[config.mk]
export PLATFORM = ihp-sg13g2
export DESIGN_NAME = fp_add_normalizer
export DESIGN_NICKNAME = d
export VERILOG_FILES = /design/src/rtl/fp_add_normalizer.sv
export SDC_FILE = /design/constraint.sdc
export NUM_CORES = 1
export LEC_CHECK = 0
export ABC_AREA = 0
export CORE_UTILIZATION = 43
export DETAILED_ROUTE_END_ITERATION = 10
export DONT_BUFFER_PORTS = 1
export GPL_ROUTABILITY_DRIVEN = 0
export PLACE_DENSITY_LB_ADDON = 0.05
export SYNTH_ARGS = -nofsm -noshare
export SYNTH_HDL_FRONTEND = slang
export SYNTH_SLANG_ARGS = --single-unit
[constraint.sdc]
create_clock -name clk -period 3.4 [get_ports clk]
set_input_delay 0 -clock clk [delete_from_list [all_inputs] [get_ports clk]]
set_output_delay 0 -clock clk [all_outputs]
set_load 0.005 [all_outputs]
[src/rtl/fp_add_normalizer.sv]
// fp_add_normalizer: post-add normalize, round-to-nearest-even and pack stage
// for a single-precision adder. Fixed 3-cycle latency, accepts one result per cycle.
module fp_add_normalizer #(
    parameter logic [31:0] QNAN = 32'h7FC0_0000
) (
    input  logic        clk,
    input  logic        rst,
    input  logic        in_vld,
    input  logic        in_sign,
    input  logic [7:0]  in_exp,
    input  logic [27:0] in_mant,
    input  logic [1:0]  in_class,
    output logic        out_vld,
    output logic [31:0] out_result,
    output logic        out_ovf,
    output logic        out_unf,
    output logic        out_inexact
);

    localparam logic [1:0] CLS_OK  = 2'b00;
    localparam logic [1:0] CLS_NAN = 2'b01;
    localparam logic [1:0] CLS_INF = 2'b10;
    localparam logic [1:0] CLS_NUL = 2'b11;

    // Leading-zero count of the 27-bit hidden+fraction+GRS field.
    function automatic logic [4:0] lzc27(input logic [26:0] m);
        logic [4:0] n;
        logic       found;
        n     = 5'd0;
        found = 1'b0;
        for (int i = 26; i >= 0; i--) begin
            if (!found) begin
                if (m[i]) found = 1'b1;
                else      n = n + 5'd1;
            end
        end
        return n;
    endfunction

    // Round-to-nearest-even on the 24-bit significand m[26:3]; bit 24 is carry-out.
    function automatic logic [24:0] round_rne(input logic [26:0] m);
        logic inc;
        inc = m[2] & (m[1] | m[0] | m[3]);
        return {1'b0, m[26:3]} + {24'd0, inc};
    endfunction

    // Round, renormalize on carry, then saturate/flush: returns {ovf, unf, inexact, result}.
    function automatic logic [34:0] pack_result(input logic sign,
                                                input logic signed [9:0] exp,
                                                input logic [26:0] m);
        logic [24:0]       sum;
        logic signed [9:0] e;
        logic [22:0]       frac;
        logic              inx;
        sum  = round_rne(m);
        e    = exp + $signed({9'd0, sum[24]});
        frac = sum[24] ? sum[23:1] : sum[22:0];
        inx  = |m[2:0];
        if (e >= 10'sd255)
            return {1'b1, 1'b0, 1'b1, sign, 8'hFF, 23'h0};
        else if (e <= 10'sd0)
            return {1'b0, 1'b1, 1'b1, sign, 31'h0};
        else
            return {1'b0, 1'b0, inx, sign, e[7:0], frac};
    endfunction

    logic              vld_p0, vld_p1;
    logic              sign_p0, sign_p1;
    logic [1:0]        class_p0, class_p1;
    logic              zero_p0, zero_p1;
    logic signed [9:0] exp_p0, exp_p1;
    logic [26:0]       mant_p0, mant_p1;
    logic [4:0]        lzc_p0;

    logic [31:0]       res_c;
    logic              ovf_c, unf_c, inx_c;

    // Valid pipeline: advances every cycle, cleared by reset.
    always_ff @(posedge clk) begin
        if (rst) begin
            vld_p0 <= 1'b0;
            vld_p1 <= 1'b0;
        end else begin
            vld_p0 <= in_vld;
            vld_p1 <= vld_p0;
        end
    end

    // Stage 1: absorb carry by a right shift with sticky, or find the leading-zero count.
    always_ff @(posedge clk) begin
        if (in_vld) begin
            sign_p0  <= in_sign;
            class_p0 <= in_class;
            zero_p0  <= (in_mant == 28'd0);
            if (in_mant[27]) begin
                mant_p0 <= {in_mant[27:2], in_mant[1] | in_mant[0]};
                exp_p0  <= $signed({2'b00, in_exp}) + 10'sd1;
                lzc_p0  <= 5'd0;
            end else begin
                mant_p0 <= in_mant[26:0];
                exp_p0  <= $signed({2'b00, in_exp});
                lzc_p0  <= lzc27(in_mant[26:0]);
            end
        end
    end

    // Stage 2: left-normalize and adjust the exponent (may go non-positive).
    always_ff @(posedge clk) begin
        if (vld_p0) begin
            sign_p1  <= sign_p0;
            class_p1 <= class_p0;
            zero_p1  <= zero_p0;
            mant_p1  <= mant_p0 << lzc_p0;
            exp_p1   <= exp_p0 - $signed({5'd0, lzc_p0});
        end
    end

    // Stage 3 logic: special classes override, exact cancellation gives +0.
    always_comb begin
        res_c = 32'h0;
        ovf_c = 1'b0;
        unf_c = 1'b0;
        inx_c = 1'b0;
        case (class_p1)
            CLS_NAN: res_c = QNAN;
            CLS_INF: res_c = {sign_p1, 8'hFF, 23'h0};
            CLS_NUL: res_c = {sign_p1, 31'h0};
            CLS_OK: begin
                if (!zero_p1)
                    {ovf_c, unf_c, inx_c, res_c} = pack_result(sign_p1, exp_p1, mant_p1);
            end
            default: res_c = 32'h0;
        endcase
    end

    // Stage 3 register: result holds between valids, flags are forced low when idle.
    always_ff @(posedge clk) begin
        if (rst) begin
            out_vld     <= 1'b0;
            out_result  <= 32'h0;
            out_ovf     <= 1'b0;
            out_unf     <= 1'b0;
            out_inexact <= 1'b0;
        end else begin
            out_vld     <= vld_p1;
            out_ovf     <= vld_p1 & ovf_c;
            out_unf     <= vld_p1 & unf_c;
            out_inexact <= vld_p1 & inx_c;
            if (vld_p1) out_result <= res_c;
        end
    end

endmodule
; ---- After elaboration in Yosys (flattened, before gate mapping)
; Index checks and enable logic that the tools add are counted.
[totals]
register_bits = 124
inputBits = 42
out_inout_bits = 36
[op_classes]
addsub = 30
order_cmp = 2
n_eq_ne = 3
n_shift = 1
n_mux = 221
bitwise = 7
n_reduce_logical = 3
[op_table]
columns = operator, count
row1 = 2-to-1 mux 5 bit, 104
row2 = "adder 5 x 1 -> 5 bit, second input constant", 26
row3 = case mux 32 bit (4 select lines), 1
row4 = 2-to-1 mux 1 bit, 110
row5 = 2-to-1 mux 35 bit, 1
row6 = 2-to-1 mux 34 bit, 1
row7 = 2-to-1 mux 32 bit, 1
row8 = zero test 28 bit, 1
row9 = left shift 27 x 5 -> 27 bit, 1
row10 = 2-to-1 mux 26 bit, 1
row11 = adder 24 x 1 -> 25 bit, 1
row12 = 2-to-1 mux 23 bit, 1
row13 = adder 10 x 2 -> 10 bit, 1
row14 = "greater-or-equal comparator 10 x 9 -> 1 bit, second input constant", 1
row15 = "<= comparator 10 x 1 -> 1 bit, second input constant", 1
row16 = subtractor 9 x 5 -> 10 bit, 1
row17 = "adder 8 x 1 -> 9 bit, second input constant", 1
row18 = 2-to-1 mux 8 bit, 1
row19 = bitwise AND 1 bit, 4
row20 = "== test 2 bit, second input constant", 2
row21 = bitwise OR 1 bit, 3
row22 = OR reduction 3 bit, 1
row23 = "== test 2 x 1 -> 1 bit, second input constant", 1
row24 = zero test 2 bit, 1

; ---- Depth between registers and ports, before layout
; Gate-level depths: netlist (run 1).
[logic_depth]
ltp_word = 131
depth_mapped = 15

; ---- Worst setup path after synthesis (run 1)
; Ideal clock, no wire load.
[synth_timing]
path_kind = reg-to-reg
start = register mant_p1[2]
end = register out_result[16]
setup_time_ns = 0.128
t_arrival_ns = 1.907
required_ns = 3.272
path_slack_ns = 1.366
stages_incl_launch_ff = 16
n_path_buf = 6
period_less_slack_ns = 2.034
cell_sequence = dfrbpq_1 > buf_8 > and4_1 > buf_4 > and4_2 > nand4_1 > buf_4 > nor4_2 > and2_1 > xnor2_1 > and2_1 > buf_8 > nand3_1 > buf_2 > buf_4 > o21ai_1
[synth_via]
elab_chain_len = 8
[synth_lines]
columns = element, line_no
row1 = "start, declared", 72  ; logic [26:0] mant_p0, mant_p1;
row2 = "start signal, assigned", 113  ; mant_p1 <= mant_p0 << lzc_p0;
row3 = bitwise AND 1 bit *, 43  ; inc = m[2] & (m[1] | m[0] | m[3]);
row4 = adder 24 x 1 -> 25 bit *, 44  ; return {1'b0, m[26:3]} + {24'd0, inc};
row5 = adder 10 x 2 -> 10 bit, 56  ; e = exp + $signed({9'd0, sum[24]});
row6 = <= comparator 10 x 1 -> 1 bit, 61  ; else if (e <= 10'sd0)
row7 = 2-to-1 mux 34 bit, 61
row8 = 2-to-1 mux 35 bit *, 59  ; if (e >= 10'sd255)
row9 = 2-to-1 mux 32 bit *, 129  ; if (!zero_p1)
row10 = case mux 32 bit (4 select lines) *, 124  ; case (class_p1)
row11 = "end signal, assigned", 149  ; if (vld_p1) out_result <= res_c;
row12 = "end, declared", 14  ; output logic [31:0] out_result,
; Mark *: on every way between the ends. The rest lies on a longest branch, timed or not.
; A chain may end at the register's enable or synchronous reset.

; ---- Worst setup path in the final report (run 1)
[layout_timing]
start = register mant_p1[2]
end = register out_result[5]
; The elaborated chain is that of the path after synthesis.

==> impl_metrics.ini, run 1 <==
[timing]
setup_viol = 0
slew_headroom_pct = 83.3
fin_crit_ns = 2.61
setup-tns-final_ns = 0
hold_ws_ns = -0.00298
rsz0062_at_grt = false
period_share_pct = 76.6
worstMarginPinSlew_ns = 0.419
fin_skew_ns = 0.0169
drv_fanout = 1
max_freq_mhz = 384
hold_violations = 1
timing.final.max_slew_violations = 0

[critical_path]
critPathKind = register to register
slowest_delay_ns = 0.36
cp.required_ns = 3.64
crit_slowest_cell = nand4_1
critPathArrivalTime_ns = 2.84
worstPathCellList = and4_1 -> and4_2 -> nand4_1 -> nor4_2 -> and2_1 -> xnor2_1 -> and2_1 -> nand3_1 -> buf_1 -> o21ai_1
critPathTopFamily = simple AND/OR/NAND/NOR gates
cp_common_cell = and2_1
cp_num_buf_inv = 1
endpoint_kind = register
worstSetupStartpointType = register
crit_fanout = 8

[global_routing]
grt_pass1_vias = 7095
grt_usage_pct = 8.30
antenna_found_initial = 0
grt-ovfl-total = 0
grt_max_degree = 78
grt_pass1_wl_mm = 45.8

[cells_and_area]
fin_cells = 1165
utilization_pct = 54.1
diodes = 0
nets = 1205
drive_above_1_share_pct = 4.89
area_delta_synth_final_pct = 22.2
post-route-cell-area_um2 = 17500

[synth]
synth_area_per_cell_um2 = 15.2
synth-seq-cells = 124
ys.warnings.count = 1
ys_seq_area_share_pct = 42.3
syn_area_um2 = 14400
syn_inst = 945
synth.distinct_cells = 35

[run_status]
status = finished with violations
violations = hold timing, fanout limit

[flow_run]
maxCapViolations = 0

[die]
die_y_um = 218
die_w_um = 218
start_util_pct = 44.3
row_count = 47
fp.dieArea_um2 = 47400
coreArea_um2 = 32400
nWellTaps = 0
io_pins = 78

[cts]
htree_levels = 5
clock_latency_ns = 0.38
clock_path_buffers = 3
clock_sinks = 124
cts_setup_buffers = 0
holdBufCountCts = 63
cts-buffers-inserted = 49
root_buffer = buf_8
cts_resized = 0
cts_tree = done
clkTransAtPathRegs_ns = 0.02

[place]
post-place-cells = 1028
place_area_um2 = 14800
dp_hpwl_mm = 21.6
port_buffers = 0

[route]
first_pass_iters = 4
wl_mm = 29.7
drc = 0
drtAntennaViolNets = 0
vias_per_cell = 5.94
drtIter0Drc = 357
detail_route.wl_per_cell_um = 25.5
vias = 6921

[power_and_ir_drop]
ir_drop_mv = 6.56
leakagePower_nw = 1030
powerDensity_nw_per_um2 = 268

[min_path]
hold_class = input port to register
[metal layers]
metal	vias to the layer above	GRT usage (%)	routed length, um
Metal2	3127	20.4	15300
Metal3	151	13.3	13300
Metal4	0	0.222	1090
Metal5	-	0	0
Metal1	3643	-	-
[cell type report]
type / instances / area (um^2)
timing repair buffer: 124 / 1470
clock buffer: 49 / 1500
fill: 1873 / 14900
tie: 124 / 900
clock inverter: 4 / 21.8
inverter: 34 / 185
multi-input combinational: 706 / 7380
sequential: 124 / 6070
[kinds of logic after synthesis]
group | synth area share (%)
AND/OR/NAND/NOR | 20.5
multiplexers | 10.3
other | 0.0506
flip-flops | 42.3
AO/OA/AOI/OAI | 15.1
buffers and inverters | 6.21
XOR/XNOR | 5.56
[flip-flops by register name, summed over array words and instances (netlist names)]
register     flops
class_p0         2
class_p1         2
exp_p0           9
exp_p1          10
lzc_p0           5
mant_p0         27
mant_p1         27
out_inexact      1
out_ovf          1
out_result      32
out_unf          1
out_vld          1
sign_p0          1
sign_p1          1
vld_p0           1
vld_p1           1
zero_p0          1
zero_p1          1
[final timing paths]
check	startpoint	end	slack, ns	cells past startpoint
worst max-delay path	mant_p1[2]$_SDFFCE_PP0P_	out_result[5]$_SDFFE_PP0P_	0.79	10
worst min-delay path	in_mant[24]	zero_p0$_DFFE_PP_	-0.003	4
worst max register to register	mant_p1[2]$_SDFFCE_PP0P_	out_result[5]$_SDFFE_PP0P_	0.79	10
worst min register to register	mant_p1[12]$_SDFFCE_PP0P_	mant_p1[12]$_SDFFCE_PP0P_	0.29	2
[worst reg2reg max path, stage delays in order, from the launching register on]
cell and delay [ns]:
dfrbpq_1 0.24, and4_1 0.23, and4_2 0.23, nand4_1 0.36
nor4_2 0.35, and2_1 0.17, xnor2_1 0.12, and2_1 0.14
nand3_1 0.27, buf_1 0.23, o21ai_1 0.12
[Yosys cell counts (all sizes together)]
cell / n / area (um^2)
a21o: 7 / 88.9
a21oi: 115 / 1050
a221oi: 3 / 43.5
a22oi: 14 / 152
and2: 19 / 172
and3: 3 / 38.1
and4: 9 / 132
buf: 80 / 706
dfrbpq: 124 / 6070
inv: 34 / 185
mux2: 79 / 1430
mux4: 1 / 38.1
nand2: 89 / 646
nand2b: 27 / 245
nand3: 26 / 236
nand3b: 3 / 38.1
nand4: 13 / 142
nor2: 92 / 675
nor2b: 28 / 254
nor3: 13 / 118
nor4: 12 / 174
o21ai: 92 / 835
or2: 3 / 27.2
or3: 1 / 12.7
or4: 2 / 29.0
tiehi: 1 / 7.26
xnor2: 33 / 479
xor2: 22 / 319
[where the power goes]
part           total [W]  switching (W)  internal (W)
logic           0.000505       0.000255      0.000250
clock network    0.00196       0.000562       0.00140
registers        0.00224       0.000105       0.00213
total            0.00470       0.000922       0.00378
[placed cells by master, fill, tap and decap left out, types with 2 or more instances in the layout]
cell	count
o21ai_1	92
nor4_2	4
and3_1	3
xor2_1	22
a22oi_1	14
nor2_2	2
or2_1	3
a21oi_1	114
a21o_1	7
dfrbpq_1	124
tiehi	124
mux2_1	79
dlygate4sd3_1	63
nor4_1	8
buf_8	33
nor2_1	90
nand2b_1	27
buf_1	61
and4_1	8
nand4_1	13
xnor2_1	33
nand2_1	89
and2_1	19
nor3_1	13
nand3_1	26
nand3b_1	3
inv_1	38
a221oi_1	3
nor2b_1	28
buf_16	16
or4_1	2
[per-stage QoR]
stage / power (W) / setup slack [ns]
after floorplan: 0.00260 / 1.37
after global placement: 0.00268 / 0.917
after detailed placement: 0.00268 / 0.772
after CTS: 0.00473 / 0.778
after global routing: 0.00489 / 0.519
final: 0.00470 / 0.795
Note: power is estimated with default switching activity, not from simulation.
==> inputs of run 2 (changes only) <==
- clock period: 3.4 -> 2.2 ns (I/O delays scaled with it)
==> run 2 against run 1 <==
Compared with the run above:
- the flow finishes with violations (fanout limit)
- worst setup slack got worse by 0.66 ns
- critical path depth increased by 3
- clock skew about the same
- die area unchanged
- sequential share of layout area decreased by 0.16 points
- register-to-register slack got worse by 0.66 ns
- via count decreased by 1.4%
- cell count increased by 0.86%
- combinational power increased by 57%
- count of clock-buffer cells in the layout unchanged
- critical path type unchanged
==> impl_metrics.ini, run 2 (synthesis gave the netlist of run 1 again) <==
[run_status]
status = finished with violations
violations = fanout limit

[route]
drc = 0
vias = 6822
vias_per_cell = 5.81
first_pass_iters = 4
detail_route.wl_per_cell_um = 24.9
drtIter0Drc = 319
wl_mm = 29.3
drtAntennaViolNets = 0

[cts]
cts_resized = 0
clock_sinks = 124
clock_path_buffers = 3
cts_tree = done
htree_levels = 5
cts-buffers-inserted = 49
clkTransAtPathRegs_ns = 0.02
clock_latency_ns = 0.38
root_buffer = buf_8

[timing]
max_freq_mhz = 483
setup_slack_ns = 0.130
drv_fanout = 1
slew_headroom_pct = 86.4
fin_crit_ns = 2.07
rsz0062_at_grt = false
timing.final.max_slew_violations = 0
setup_viol = 0
fin_skew_ns = 0.0170
period_share_pct = 94.1
hold_violations = 0
worstMarginPinSlew_ns = 0.341

[power_and_ir_drop]
clkPwrFrac_pct = 41.6
p_int_w = 0.00585
netSwitchingFraction_pct = 19.3
seqPwrFrac_pct = 47.5
power.switching_w = 0.00140
totalPowerFinal_w = 0.00725
leakagePower_nw = 1020
ir_drop_mv = 5.71
comb_power_share_pct = 10.9
powerDensity_nw_per_um2 = 412

[min_path]
hold_class = input port to register
hold-path-cell-count = 4
hold_end = lzc_p0[3]$_SDFFCE_PP0P_
min_from = in_mant[24]

[critical_path]
crit_fanout = 8
critPathArrivalTime_ns = 2.30
crit_slowest_cell = and4_2
rr_startpoint = mant_p1[4]$_SDFFCE_PP0P_
slowest_delay_ns = 0.22
cp.required_ns = 2.44
reg2reg_slack_ns = 0.13
critPathTopFamily = simple AND/OR/NAND/NOR gates
reg2reg_to = out_result[6]$_SDFFE_PP0P_
cp_num_buf_inv = 4
critPathKind = register to register
worst_r2r_path_depth = 13
endpoint_kind = register
worstPathCellList = and4_1 -> and4_2 -> nand4_1 -> buf_4 -> buf_1 -> nor4_2 -> and2_1 -> xnor2_1 -> and2_1 -> nand3_1 -> buf_4 -> buf_1 -> o21ai_1
worstSetupStartpointType = register

[die]
start_util_pct = 44.3
coreArea_um2 = 32400
fp.dieArea_um2 = 47400
nWellTaps = 0
row_count = 47
die_w_um = 218
die_y_um = 218
io_pins = 78

[cells_and_area]
post-route-cell-area_um2 = 17600
area_delta_synth_final_pct = 22.7
largest_register_ff_count = 32
nets = 1215
regMostFlops = out_result
top_regs = out_result (32), mant_p0 (27), mant_p1 (27)
layout_common_cells = 124 x dfrbpq_1, 124 x tiehi, 114 x a21oi_1, 92 x o21ai_1, 90 x nor2_1
drive_above_1_share_pct = 5.11
diodes = 0

[place]
place_area_um2 = 14900
port_buffers = 0
dp_slack_ns = -0.158
dp_hpwl_mm = 21.5

[global_routing]
antenna_found_initial = 0
grt_pass1_wl_mm = 45.5
grt-ovfl-total = 0
grt_max_degree = 68
grt_pass1_vias = 7095
grt_usage_pct = 8.22

[flow_run]
maxCapViolations = 0
run 2: changes by cell type in the layout (fill, tap and decap cells not counted):
cell / change
buf_2: +1
buf_1: +8
buf_4: +2
dlygate4sd3_1: -1
run 2: what timing repair did:
| item | CTS | global route |
|---|---|---|
| endpoints found under the setup margin | 22 | 22 |
| hold buffers | 62 | 0 |
| pin swaps | 1 | 3 |
| endpoints found under the hold margin | 69 | 0 |
| gates cloned | 0 | 0 |
| setup buffers | 2 | 4 |
run 2: worst register-to-register path, stage delays in order, from the launching register on:
cell and delay, ns:
dfrbpq_1 0.21, and4_1 0.21, and4_2 0.22, nand4_1 0.10
buf_4 0.11, buf_1 0.09, nor4_2 0.16, and2_1 0.13
xnor2_1 0.12, and2_1 0.14, nand3_1 0.09, buf_4 0.11
buf_1 0.15, o21ai_1 0.12
run 2: worst max-delay path by stage:
stage	slack (ns)	end	from	cells past startpoint
2_1_floorplan	0.17	out_result[16]$_SDFFE_PP0P_	mant_p1[2]$_SDFFCE_PP0P_	15
3_3_place_gp	-0.09	out_result[8]$_SDFFE_PP0P_	mant_p1[4]$_SDFFCE_PP0P_	10
3_5_place_dp	-0.16	out_result[6]$_SDFFE_PP0P_	mant_p1[4]$_SDFFCE_PP0P_	10
4_1_cts	0.003	out_result[6]$_SDFFE_PP0P_	mant_p1[4]$_SDFFCE_PP0P_	11
5_1_grt	0.005	out_result[11]$_SDFFE_PP0P_	mant_p1[4]$_SDFFCE_PP0P_	12
6_report	0.13	out_result[6]$_SDFFE_PP0P_	mant_p1[4]$_SDFFCE_PP0P_	13
run 2: power by group through the flow:
| stage | logic (W) | registers [W] | clock network [W] |
|---|---|---|---|
| 3_3_place_gp | 0.000676 | 0.00347 | 0 |
| 5_1_grt | 0.000889 | 0.00347 | 0.00318 |
| 6_report | 0.000793 | 0.00344 | 0.00302 |
| 2_1_floorplan | 0.000618 | 0.00340 | 0 |
| 3_5_place_dp | 0.000678 | 0.00347 | 0 |
| 4_1_cts | 0.000788 | 0.00345 | 0.00306 |
run 2: routing by layer:
layer   up-vias  track usage (%)  routed length, um
Metal1     3668                -                  -
Metal3      113             13.7              13200
Metal2     3041             19.9              15100
Metal4        0                0                937
Metal5        -                0                  0
run 2: layout make-up:
class                      count  area [um^2]
clock inverter                 4         21.8
timing repair buffer         134         1550
inverter                      34          185
tie                          124          900
sequential                   124         6070
clock buffer                  49         1500
multi-input combinational    706         7380
fill                        1870        14800
run 2: through the flow:
step / std cells / TNS [ns] / hold WS, ns / util (%)
floorplan: 1068 / 0 / 0.105 / -
global placement: 1037 / -1.05 / 0.0632 / 46.0
detailed placement: 1037 / -2.20 / 0.0639 / 46.0
CTS: 1154 / 0 / 0.0207 / 53.9
global route: 1175 / 0 / 0.0467 / 54.4
finish: 1175 / 0 / 0.0412 / 54.4
==> inputs of run 3 (changes only) <==
- CTS_BUF_LIST: not set -> sg13g2_buf_2
- SKIP_LAST_GASP: not set -> 1
==> run 3 against run 2 <==
Compared with the run above:
- the flow still finishes with violations (fanout limit)
- global-route usage about the same
- fmax down 0.93%
- non-clock buffer count up 8
- register-to-register slack better by 0.04 ns
- clock power down 66%
- critical path depth down 1
- cell count up 0.68%
- count of clock-buffer cells in the layout unchanged
- cell area down 5.2%
- combinational power up 2%
- total power down 27%
- largest power group unchanged
==> impl_metrics.ini, run 3 (synthesis gave the netlist of run 1 again) <==
[run_status]
status = finished with violations
violations = fanout limit

[critical_path]
critPathTopFamily = simple AND/OR/NAND/NOR gates
cp.required_ns = 2.51
critPathKind = input port to register
cp_num_buf_inv = 1
worstSetupStartpointType = input port
endpoint_kind = register
critPathArrivalTime_ns = 2.40
cp_common_cell = o21ai_1
crit_fanout = 7
crit_slowest_cell = dlygate4sd3_1
worstPathCellList = dlygate4sd3_1 -> or4_1 -> nor4_2 -> and2_1 -> and4_1 -> o21ai_1 -> nor4_2 -> o21ai_1 -> a22oi_1 -> o21ai_1 -> o21ai_1 -> o21ai_1
startpoint = in_mant[26]
rr_startpoint = mant_p1[4]$_SDFFCE_PP0P_
slowest_delay_ns = 0.42

[cts]
cts-buffers-inserted = 49
clock_sinks = 124
root_buffer = buf_2
clock_path_buffers = 3
clkTransAtPathRegs_ns = 0.06
cts_tree = done
htree_levels = 5
clock_latency_ns = 0.43

[cells_and_area]
drive_above_1_share_pct = 5.07
top_regs = out_result (32), mant_p0 (27), mant_p1 (27)
regMostFlops = out_result
diodes = 0
fill_cells = 1947
seq_area_um2 = 6070
largest_register_ff_count = 32
nets = 1223
multi_input_area_um2 = 7380
area_delta_synth_final_pct = 16.4
layout_common_cells = 124 x dfrbpq_1, 124 x tiehi, 114 x a21oi_1, 92 x o21ai_1, 90 x nor2_1

[route]
drt-metal2-wl_mm = 15.4
drtIter0Drc = 277
wl_mm = 29.4
drtAntennaViolNets = 0
vias = 6845
first_pass_iters = 4
vias_per_cell = 5.79
drc = 0
dr_wl_metal4_um = 614
wl_metal3_mm = 13.4
detail_route.wl_per_cell_um = 24.9

[timing]
max_freq_mhz = 479
slew_headroom_pct = 81.7
worstMarginPinSlew_ns = 0.458
hold_ws_ns = 0.0322
timing.final.max_slew_violations = 0
hold_violations = 0
period_share_pct = 95.0
setup_slack_ns = 0.111
rsz0062_at_grt = false
fin_crit_ns = 2.09
drv_fanout = 1
fin_skew_ns = 0.0234
setup_viol = 0

[die]
die_y_um = 218
coreArea_um2 = 32400
die_w_um = 218
io_pins = 78
start_util_pct = 44.3
row_count = 47
fp.dieArea_um2 = 47400
nWellTaps = 0

[power_and_ir_drop]
ir_drop_mv = 4.32
powerDensity_nw_per_um2 = 315
leakagePower_nw = 1050

[place]
port_buffers = 0
dp_hpwl_mm = 21.5
dp_slack_ns = -0.158

[global_routing]
grt_pass1_vias = 7131
grt-ovfl-total = 0
grt_usage_pct = 8.23
grt_max_degree = 74
antenna_found_initial = 0
grt_pass1_wl_mm = 45.8

[flow_run]
maxCapViolations = 0

[min_path]
hold_class = input port to register
min_from = in_mant[7]
[run 3: layout make-up]
class,instances,area share [%]
timing repair buffer,142,10.2
multi-input combinational,706,44.2
sequential,124,36.4
inverter,34,1.11
tie,124,5.39
clock inverter,4,0.130
clock buffer,49,2.66
[run 3: path summary, 6_finish.rpt]
| path | endpoint | slack [ns] | cells after the start |
|---|---|---|---|
| worst max-delay path | lzc_p0[0]$_SDFFCE_PP0P_ | 0.11 | 12 |
| worst min-delay path | lzc_p0[0]$_SDFFCE_PP0P_ | 0.03 | 5 |
| worst max register to register | out_result[22]$_SDFFE_PP0P_ | 0.17 | 14 |
| worst min register to register | mant_p1[12]$_SDFFCE_PP0P_ | 0.30 | 2 |
[run 3: metrics by stage]
step / instance area (um^2) / setup TNS, ns / util (%) / power [W] / instances
CTS: 16500 / 0 / 51.0 / 0.00529 / 1163
finish: 16700 / 0 / 51.5 / 0.00527 / 1183
detailed placement: 14900 / -2.20 / 46.0 / 0.00415 / 1037
global route: 16700 / 0 / 51.5 / 0.00553 / 1183
global placement: 14900 / -1.05 / 46.0 / 0.00414 / 1037
floorplan: 15200 / 0 / - / 0.00401 / 1068
[run 3: repair_timing]
action | in CTS | in global routing
hold buffers | 70 | 2
setup buffers | 3 | 1
pin swaps | 2 | 1
endpoints found under the setup margin | 22 | 12
resized for setup | 0 | 1
endpoints found under the hold margin | 69 | 2
[run 3: where the power goes]
group	internal, W	switching (W)
clock	0.000442	0.000594
combinational	0.000404	0.000404
sequential	0.00328	0.000146
[run 3: per-layer routing]
layer,part of all wire [%],track usage (%),up-vias
Metal3,46,13.7,74
Metal4,2.1,0,3
Metal2,52,19.8,3095
Metal5,0.044,0,-
Metal1,-,-,3673
[run 3: worst reg2reg max path, stage delays in order (launching register included)]
cell and delay (ns):
dfrbpq_1 0.22, and4_1 0.20, and4_2 0.22, nand4_1 0.10, buf_4 0.11, buf_1 0.09, nor4_2 0.16, and2_1 0.13
xnor2_1 0.11, and2_1 0.14, buf_1 0.16, nand3_1 0.10, nand3_1 0.06, o21ai_1 0.05, nor2_1 0.05
